--- config.mk ---
export PLATFORM = asap7
export DESIGN_NAME = iob_plic_claim_master
export DESIGN_NICKNAME = d
export VERILOG_FILES = /design/src/rtl/iob_plic_claim_master.sv
export SDC_FILE = /design/constraint.sdc
export NUM_CORES = 1
export LEC_CHECK = 0
export CORE_MARGIN = 1.5
export CORE_UTILIZATION = 45
export CORNER = TC
export DETAILED_ROUTE_END_ITERATION = 10
export DONT_BUFFER_PORTS = 1
export GPL_TIMING_DRIVEN = 0
export HOLD_SLACK_MARGIN = 2.0
export PLACE_DENSITY = 0.62
export RECOVER_POWER = 25
export SYNTH_ARGS = -nofsm -noshare
export SYNTH_HDL_FRONTEND = slang
export SYNTH_SLANG_ARGS = --single-unit
--- constraint.sdc ---
# times in ps, capacitances in fF
create_clock -name clk_i -period 250 [get_ports clk_i]
set_input_delay 12.5 -clock clk_i [delete_from_list [all_inputs] [get_ports clk_i]]
set_output_delay 12.5 -clock clk_i [all_outputs]
set_load 5 [all_outputs]
--- src/rtl/iob_plic_claim_master.sv ---
// IOb initiator that claims, dispatches and completes interrupts from one iob_plic target.
// Optional claim-read timeout: define PLIC_CLAIM_TIMEOUT_EN.
module iob_plic_claim_master #(
   parameter int unsigned       ADDR_W     = 16,
   parameter int unsigned       DATA_W     = 32,
   parameter int unsigned       N_SOURCES  = 8,
   parameter logic [ADDR_W-1:0] CLAIM_ADDR = '0,
   parameter int unsigned       CNT_W      = 8,
   parameter int unsigned       TIMEOUT    = 64,
   localparam int unsigned      ID_W       = $clog2(N_SOURCES + 1)
) (
   input  logic                clk_i,
   input  logic                arst_i,
   input  logic                en_i,
   input  logic                meip_i,
   output logic                iob_avalid_o,
   output logic [ADDR_W-1:0]   iob_addr_o,
   output logic [DATA_W-1:0]   iob_wdata_o,
   output logic [DATA_W/8-1:0] iob_wstrb_o,
   input  logic                iob_rvalid_i,
   input  logic [DATA_W-1:0]   iob_rdata_i,
   input  logic                iob_ready_i,
   output logic                irq_valid_o,
   output logic [ID_W-1:0]     irq_id_o,
   input  logic                irq_done_i,
   output logic                busy_o,
   output logic [CNT_W-1:0]    claim_cnt_o,
   output logic [CNT_W-1:0]    spurious_cnt_o,
   output logic                err_o
);

   typedef enum logic [2:0] {
      IDLE,
      CLAIM_REQ,
      CLAIM_WAIT,
      DISPATCH,
      COMPLETE
   } state_t;

   state_t           state_q, state_d;
   logic             busy_q, busy_d;
   logic [ID_W-1:0]  irq_id_q, irq_id_d;
   logic [CNT_W-1:0] claim_cnt_q, claim_cnt_d;
   logic [CNT_W-1:0] spurious_cnt_q, spurious_cnt_d;
   logic [ID_W-1:0]  rd_id;
   logic             timed_out;

   assign rd_id = iob_rdata_i[ID_W-1:0];

   logic unused_rdata;
   assign unused_rdata = ^iob_rdata_i[DATA_W-1:ID_W];

`ifdef PLIC_CLAIM_TIMEOUT_EN
   localparam int unsigned TMO_W = $clog2(TIMEOUT + 1);

   logic [TMO_W-1:0] tmo_cnt_q, tmo_cnt_d;
   logic             err_q, err_d;

   // Counts CLAIM_WAIT cycles; cleared whenever the FSM is elsewhere.
   always_comb begin
      tmo_cnt_d = '0;
      if (state_q == CLAIM_WAIT) tmo_cnt_d = tmo_cnt_q + TMO_W'(1);
   end

   assign timed_out = (tmo_cnt_q == TMO_W'(TIMEOUT - 1));
   assign err_d     = (state_q == CLAIM_WAIT) && !iob_rvalid_i && timed_out;
   assign err_o     = err_q;

   always_ff @(posedge clk_i) begin
      if (arst_i) begin
         tmo_cnt_q <= '0;
         err_q     <= 1'b0;
      end else begin
         tmo_cnt_q <= tmo_cnt_d;
         err_q     <= err_d;
      end
   end
`else
   logic [31:0] unused_tmo;
   assign unused_tmo = TIMEOUT;
   assign timed_out  = 1'b0;
   assign err_o      = 1'b0;
`endif

   always_comb begin
      state_d        = state_q;
      irq_id_d       = irq_id_q;
      claim_cnt_d    = claim_cnt_q;
      spurious_cnt_d = spurious_cnt_q;
      unique case (state_q)
         IDLE: if (en_i && meip_i) state_d = CLAIM_REQ;
         CLAIM_REQ: if (iob_ready_i) state_d = CLAIM_WAIT;
         CLAIM_WAIT: begin
            if (iob_rvalid_i) begin
               if (rd_id == '0) begin
                  if (spurious_cnt_q != '1)
                     spurious_cnt_d = spurious_cnt_q + CNT_W'(1);
                  state_d = IDLE;
               end else begin
                  irq_id_d    = rd_id;
                  claim_cnt_d = claim_cnt_q + CNT_W'(1);
                  state_d     = DISPATCH;
               end
            end else if (timed_out) begin
               state_d = IDLE;
            end
         end
         DISPATCH: if (irq_done_i) state_d = COMPLETE;
         COMPLETE: if (iob_ready_i) state_d = IDLE;
         default: state_d = IDLE;
      endcase
      busy_d = (state_d != IDLE);
   end

   always_ff @(posedge clk_i) begin
      if (arst_i) begin
         state_q        <= IDLE;
         busy_q         <= 1'b0;
         irq_id_q       <= '0;
         claim_cnt_q    <= '0;
         spurious_cnt_q <= '0;
      end else begin
         state_q        <= state_d;
         busy_q         <= busy_d;
         irq_id_q       <= irq_id_d;
         claim_cnt_q    <= claim_cnt_d;
         spurious_cnt_q <= spurious_cnt_d;
      end
   end

   // Request fields read as zero whenever no request is pending.
   always_comb begin
      iob_avalid_o = 1'b0;
      iob_addr_o   = '0;
      iob_wdata_o  = '0;
      iob_wstrb_o  = '0;
      if (state_q == CLAIM_REQ) begin
         iob_avalid_o = 1'b1;
         iob_addr_o   = CLAIM_ADDR;
      end else if (state_q == COMPLETE) begin
         iob_avalid_o = 1'b1;
         iob_addr_o   = CLAIM_ADDR;
         iob_wdata_o  = {{(DATA_W - ID_W){1'b0}}, irq_id_q};
         iob_wstrb_o  = '1;
      end
   end

   assign irq_valid_o    = (state_q == DISPATCH);
   assign irq_id_o       = irq_id_q;
   assign busy_o         = busy_q;
   assign claim_cnt_o    = claim_cnt_q;
   assign spurious_cnt_o = spurious_cnt_q;

endmodule

==> results of run 1 <==
cell type report:
class                           count  area, um^2
Tap cell                           52        1.52
Multi-Input combinational cell     98        10.6
Fill cell                         325        21.5
Sequential cell                    24        7.00
Clock buffer                        3       0.219
Tie cell                           45        1.97
Buffer                             59        4.62
Timing Repair Buffer               20        1.49
Clock inverter                      1      0.0729
Inverter                           30        1.37
synth_stat cells, types with 2 or more instances:
master and count:
NOR3x1 4, AOI21x1 6, OR3x1 6, DFFHQNx1 24, BUFx4f 2, NAND2x1 5
OR4x1 6, AND2x2 9, INVx1 30, OR5x1 3, NOR2x1 14, BUFx6f 2
AND4x1 4, OA31x2 2, BUFx2 54, OA21x2 8, BUFx3 2, OAI21x1 6
AND3x1 7, OR2x2 4, AO21x1 4
per-stage QoR:
stage / std cells / power, mW / area, um^2
after CTS: 330 / 0.226 / 28.6
after detailed placement: 309 / 0.176 / 27.0
after floorplan: 257 / 0.174 / 25.5
final: 332 / 0.226 / 28.9
after global placement: 309 / 0.176 / 27.0
after global routing: 332 / 0.234 / 28.9
per-layer routing:
layer  vias up  wire (um)  part of all wire
M7           -          0                 0
M1         729          -                 -
M4          54         70              0.14
M5           0         44             0.089
M2         835        154              0.31
M6           0          0                 0
M3         124        225              0.46
what timing repair did:
item / in CTS / in global routing
setup buffers: 0 / 2
resized for setup: 7 / 2
pin swaps: 0 / 1
endpoints found under the hold margin: 16 / 0
setup endpoints to repair: 8 / 5
hold buffers: 18 / 0
logic make-up (layout without fill, tap and decap cells):
family | Yosys count | in the layout | share of synthesized area
buf+inv | 90 | 113 | 0.253
simple gates | 67 | 67 | 0.285
compound gates | 30 | 30 | 0.156
xor+xnor | 1 | 1 | 0.00681
other cells | 1 | 45 | 0.00186
flops | 24 | 24 | 0.297
registers in the layout, indices dropped and copies added, names as in the netlist:
signal and flops:
claim_cnt_o 8, irq_id_o 4, spurious_cnt_o 8, state_q 3, busy_o 1
report_power, final:
group | switching (mW) | internal [mW]
clock network | 0.0360 | 0.0142
registers | 0.000931 | 0.115
logic | 0.0396 | 0.0205
total | 0.0765 | 0.150
final timing paths:
path,endpoint,cells after the start
setup reg to reg,spurious_cnt_o[3]$_SDFFE_PP0P_,6
hold reg to reg,spurious_cnt_o[4]$_SDFFE_PP0P_,1
hold / removal,state_q[1]$_SDFF_PP0_,4
setup / recovery,spurious_cnt_o[3]$_SDFFE_PP0P_,6
worst max-delay path, stage by stage (launching register included):
cell and delay [ps]:
DFFHQNx1 59, BUFx4f 26, OR5x1 46, BUFx3 28
NOR2x2 20, OR4x1 26, AND3x2 29
==> results.sh, run 1 <==
export IMPL_clockBufferDepth=2
export IMPL_min_period_ps=243
export IMPL_syn_inst=213
export IMPL_num_rows=26
export IMPL_max_cap_violations=0
export IMPL_drt_iter0_drc=21
export IMPL_rsz0062_at_grt="false"
export IMPL_relSlewSlack=0.764
export IMPL_drc=0
export IMPL_hp_class="in2reg"
export IMPL_startpoint="spurious_cnt_o[0]$_SDFFE_PP0P_"
export IMPL_track_usage=0.0562
export IMPL_pre_cts_ws_ps=1.69
export IMPL_top_usage_layer="M3"
export IMPL_synth_flop_cell="DFFHQNx1"
export IMPL_fin_crit_sh=0.972
export IMPL_synth_top_area_cell="DFFHQNx1"
export IMPL_cts_root_buf="BUFx2"
export IMPL_layout_commonest_cell="BUFx2"
export IMPL_use_m3=0.110
export IMPL_mostFrequentLayoutCells="70 x BUFx2, 45 x TIELOx1, 28 x INVx1"
export IMPL_grt_use_m2=0.0999
export IMPL_cp_arrival_ps=287
export IMPL_start_util=0.467
export IMPL_slew_viol_final=0
export IMPL_end_kind="flip-flop"
export IMPL_worst_pin_slew_ps=75.5
export IMPL_start_kind="flip-flop"
export IMPL_drtAntennaViolNets=0
export IMPL_leakage_nw=28.0
export IMPL_via_count=1742
export IMPL_io_pins=115
export IMPL_die_area_um2=105
export IMPL_grt_pass1_vias=1620
export IMPL_yosysWarnings=1
export IMPL_timing_final_ws_setup_ps=7.01
export IMPL_setup_violations=0
export IMPL_io_buffers=0
export IMPL_syn_area_um2=23.5
export IMPL_clock_fmax_mhz=4120
export IMPL_path_clk_slew_ps=44
export IMPL_r2r_slack_ps=7
export IMPL_drive_gt1_frac=0.407
export IMPL_synth_seq_area_share=0.297
export IMPL_crit_type="reg2reg"
export IMPL_async_flop_share=0
export IMPL_n_antenna_cell=0
export IMPL_netlist_area_leader_share=0.297
export IMPL_ys_types=32
export IMPL_final_nets=320
export IMPL_syn_area_per_cell_um2=0.111
export IMPL_tritoncts="done"
export IMPL_p_per_area_nw_per_um2=7840
export IMPL_dr_pass1_iters=2
export IMPL_core_area_um2=50.4
export IMPL_die_y_um=10.2
export IMPL_routed_wl_um=494
export IMPL_avgViaCountPerCell=5.25
export IMPL_critPathMaxFanout=7
export IMPL_timing_rr_start="spurious_cnt_o[0]$_SDFFE_PP0P_"
export IMPL_grt_pass1_wl_um=733
export IMPL_areaGrowthSynthToFinish_pct=22.7
export IMPL_final_hold_viol_count=0
export IMPL_synth_seq_cells=24
export IMPL_place_gp_congestion=0.518
export IMPL_grt_max_degree=15
export IMPL_skew_ps=5.93
export IMPL_die_w_um=10.2
export IMPL_overflow=0
export IMPL_wl_per_cell_um=1.49
export IMPL_utilization=0.573
export IMPL_status="complete, no violations"
export IMPL_cts_sinks=24
export IMPL_holdWs_ps=8.76
export IMPL_clkLatencyLatePin_ps=51
export IMPL_fin_tns_setup_ps=0
export IMPL_peakVddDrop_v=0.00322
export IMPL_numCtsBuffers=3
export IMPL_yosys_top_cells_area="DFFHQNx1 30%, BUFx2 17%, INVx1 5.6%"
export IMPL_ctsHtreeMaxLevel=1
export IMPL_m4_usage=0.0410
export IMPL_cp_data_required_time_ps=294
export IMPL_hold_start="irq_done_i"
export IMPL_hpwl_um=390
Note: power is estimated with default switching activity, not from simulation.
==> run 2, diff against run 1 <==
--- a/config.mk
+++ b/config.mk
@@ -14,6 +14,7 @@
 export HOLD_SLACK_MARGIN = 2.0
 export PLACE_DENSITY = 0.62
 export RECOVER_POWER = 25
+export SETUP_SLACK_MARGIN = 50.0
 export SYNTH_ARGS = -nofsm -noshare
 export SYNTH_HDL_FRONTEND = slang
 export SYNTH_SLANG_ARGS = --single-unit
==> run 2 against run 1 <==
  * Combinational power grew 8.8%
  * Utilization grew 6.4 points
  * Wire length grew 0.20%
  * Fmax grew 3.8%
  * Clock power down 9.6%
  * Power is 0.29% higher
==> results.sh, run 2 (synthesized netlist as in run 1, its figures left out) <==
export IMPL_wl_m4_um=69
export IMPL_wl_per_cell_um=1.41
export IMPL_via_count=1774
export IMPL_n_antenna_cell=0
export IMPL_grt_max_degree=13
export IMPL_rsz0062_at_grt="true"
export IMPL_slew_viol_final=0
export IMPL_tritoncts="done"
export IMPL_final_nets=340
export IMPL_fill_cells=293
export IMPL_slowest_stage="DFFHQNx1"
export IMPL_layout_commonest_cell="BUFx2"
export IMPL_critPathMaxFanout=8
export IMPL_die_y_um=10.2
export IMPL_min_period_ps=234
export IMPL_m4_usage=0.0406
export IMPL_relSlewSlack=0.767
export IMPL_clkLatencyLatePin_ps=48
export IMPL_fin_tns_setup_ps=0
export IMPL_hpwl_um=385
export IMPL_end_kind="flip-flop"
export IMPL_cp_buffers_inverters=3
export IMPL_start_util=0.467
export IMPL_io_pins=115
export IMPL_io_buffers=0
export IMPL_use_m3=0.103
export IMPL_peakVddDrop_v=0.00225
export IMPL_pwr_share_comb=0.288
export IMPL_clockBufferDepth=2
export IMPL_clock_power_share=0.200
export IMPL_p_int_uw=153
export IMPL_overflow=0
export IMPL_mostFrequentLayoutCells="65 x BUFx2, 45 x TIELOx1, 26 x INVx1"
export IMPL_die_area_um2=105
export IMPL_drive_gt1_frac=0.468
export IMPL_cp_top_family="simple AND/OR/NAND/NOR gates"
export IMPL_p_per_area_nw_per_um2=7070
export IMPL_ctsHtreeMaxLevel=1
export IMPL_avgViaCountPerCell=5.05
export IMPL_cts_sinks=24
export IMPL_max_stage_delay_ps=59
export IMPL_switching_share=0.328
export IMPL_grt_pass1_wl_um=768
export IMPL_drtAntennaViolNets=0
export IMPL_numCtsBuffers=3
export IMPL_skew_ps=4.16
export IMPL_final_hold_viol_count=0
export IMPL_die_w_um=10.2
export IMPL_top_usage_layer="M2"
export IMPL_drc=0
export IMPL_setup_violations=0
export IMPL_clock_fmax_mhz=4270
export IMPL_drt_iter0_drc=25
export IMPL_areaGrowthSynthToFinish_pct=36.5
export IMPL_start_kind="flip-flop"
export IMPL_leakage_nw=36.4
export IMPL_num_rows=26
export IMPL_wl_m2_um=189
export IMPL_max_cap_violations=0
export IMPL_cp_data_required_time_ps=288
export IMPL_routed_wl_um=495
export IMPL_holdWs_ps=3.04
export IMPL_status="complete, no violations"
export IMPL_fin_crit_sh=0.936
export IMPL_wl_m3_um=195
export IMPL_p_sw_uw=74.5
export IMPL_grt_pass1_vias=1675
export IMPL_worst_pin_slew_ps=74.5
export IMPL_dr_pass1_iters=2
export IMPL_hp_class="in2reg"
export IMPL_place_gp_congestion=0.516
export IMPL_power_frac_seq=0.512
export IMPL_crit_chain="BUFx6f > BUFx3 > OR4x1 > BUFx6f > OR5x1 > OAI21x1"
export IMPL_grt_use_m2=0.119
export IMPL_p_total_uw=227
export IMPL_cpMostUsedCell="BUFx6f"
export IMPL_cp_arrival_ps=272
export IMPL_crit_type="reg2reg"
export IMPL_track_usage=0.0581
export IMPL_core_area_um2=50.4
export IMPL_cts_root_buf="BUFx2"
export IMPL_path_clk_slew_ps=39
run 2: cell count changes in the layout (fill, tap and decap cells not counted), moves of 2 or more:
cell	change
AND2x2	-2
AND2x4	+2
BUFx2	-5
BUFx3	+10
BUFx6f	+15
INVx1	-2
NAND2x1	-3
NAND2x2	+3
run 2: routing by layer:
| metal | share of wire | vias to the layer above |
|---|---|---|
| M1 | - | 768 |
| M3 | 0.39 | 118 |
| M4 | 0.14 | 44 |
| M7 | 0 | - |
| M2 | 0.38 | 844 |
| M5 | 0.081 | 0 |
| M6 | 0 | 0 |
run 2: power by group through the flow:
| stage | clock (mW) | sequential, mW | combinational (mW) |
|---|---|---|---|
| 2_1_floorplan | 0 | 0.121 | 0.0538 |
| 3_3_place_gp | 0 | 0.121 | 0.0557 |
| 3_5_place_dp | 0 | 0.121 | 0.0557 |
| 4_1_cts | 0.0464 | 0.116 | 0.0638 |
| 5_1_grt | 0.0501 | 0.116 | 0.0686 |
| 6_report | 0.0454 | 0.116 | 0.0655 |
run 2: timing repair:
action	CTS	global route
endpoints found under the hold margin	15	0
gates resized for setup	29	7
gates cloned	0	0
pin swaps	11	3
setup buffers	21	4
hold buffers	14	0
endpoints found under the setup margin	27	32
run 2: stage by stage:
stage	setup slack, ps	cell area, um^2	util	cells
after floorplan	24.5	25.9	-	257
after global placement	15.9	27.4	0.543	309
after detailed placement	16.9	27.4	0.543	309
after CTS	15.1	31.4	0.623	347
after global routing	6.17	32.1	0.637	351
final	15.9	32.1	0.637	351
run 2: final cells by class:
class                   count  area (um^2)  area share
plain buffers              60         5.37       0.167
clock buffers               3        0.219     0.00681
inverters                  30         1.50      0.0467
multi-input cells          98         11.0       0.341
flip-flops and latches     24         7.01       0.218
well taps                  52         1.52      0.0472
tie cells                  45         1.97      0.0613
repair buffers             39         3.59       0.112
run 2: worst reg2reg max path, stage delays in order (launching register included):
cell      delay [ps]
DFFHQNx1          59
BUFx6f            23
BUFx3             18
OR4x1             38
BUFx6f            24
OR5x1             51
OAI21x1           10
run 2: worst paths after layout:
check,depth (start not counted),slack [ps],endpoint,from
setup / recovery,6,16,spurious_cnt_o[2]$_SDFFE_PP0P_,state_q[1]$_SDFF_PP0_
hold / removal,3,3,spurious_cnt_o[7]$_SDFFE_PP0P_,arst_i
setup reg to reg,6,16,spurious_cnt_o[2]$_SDFFE_PP0P_,state_q[1]$_SDFF_PP0_
hold reg to reg,1,56,spurious_cnt_o[4]$_SDFFE_PP0P_,spurious_cnt_o[4]$_SDFFE_PP0P_
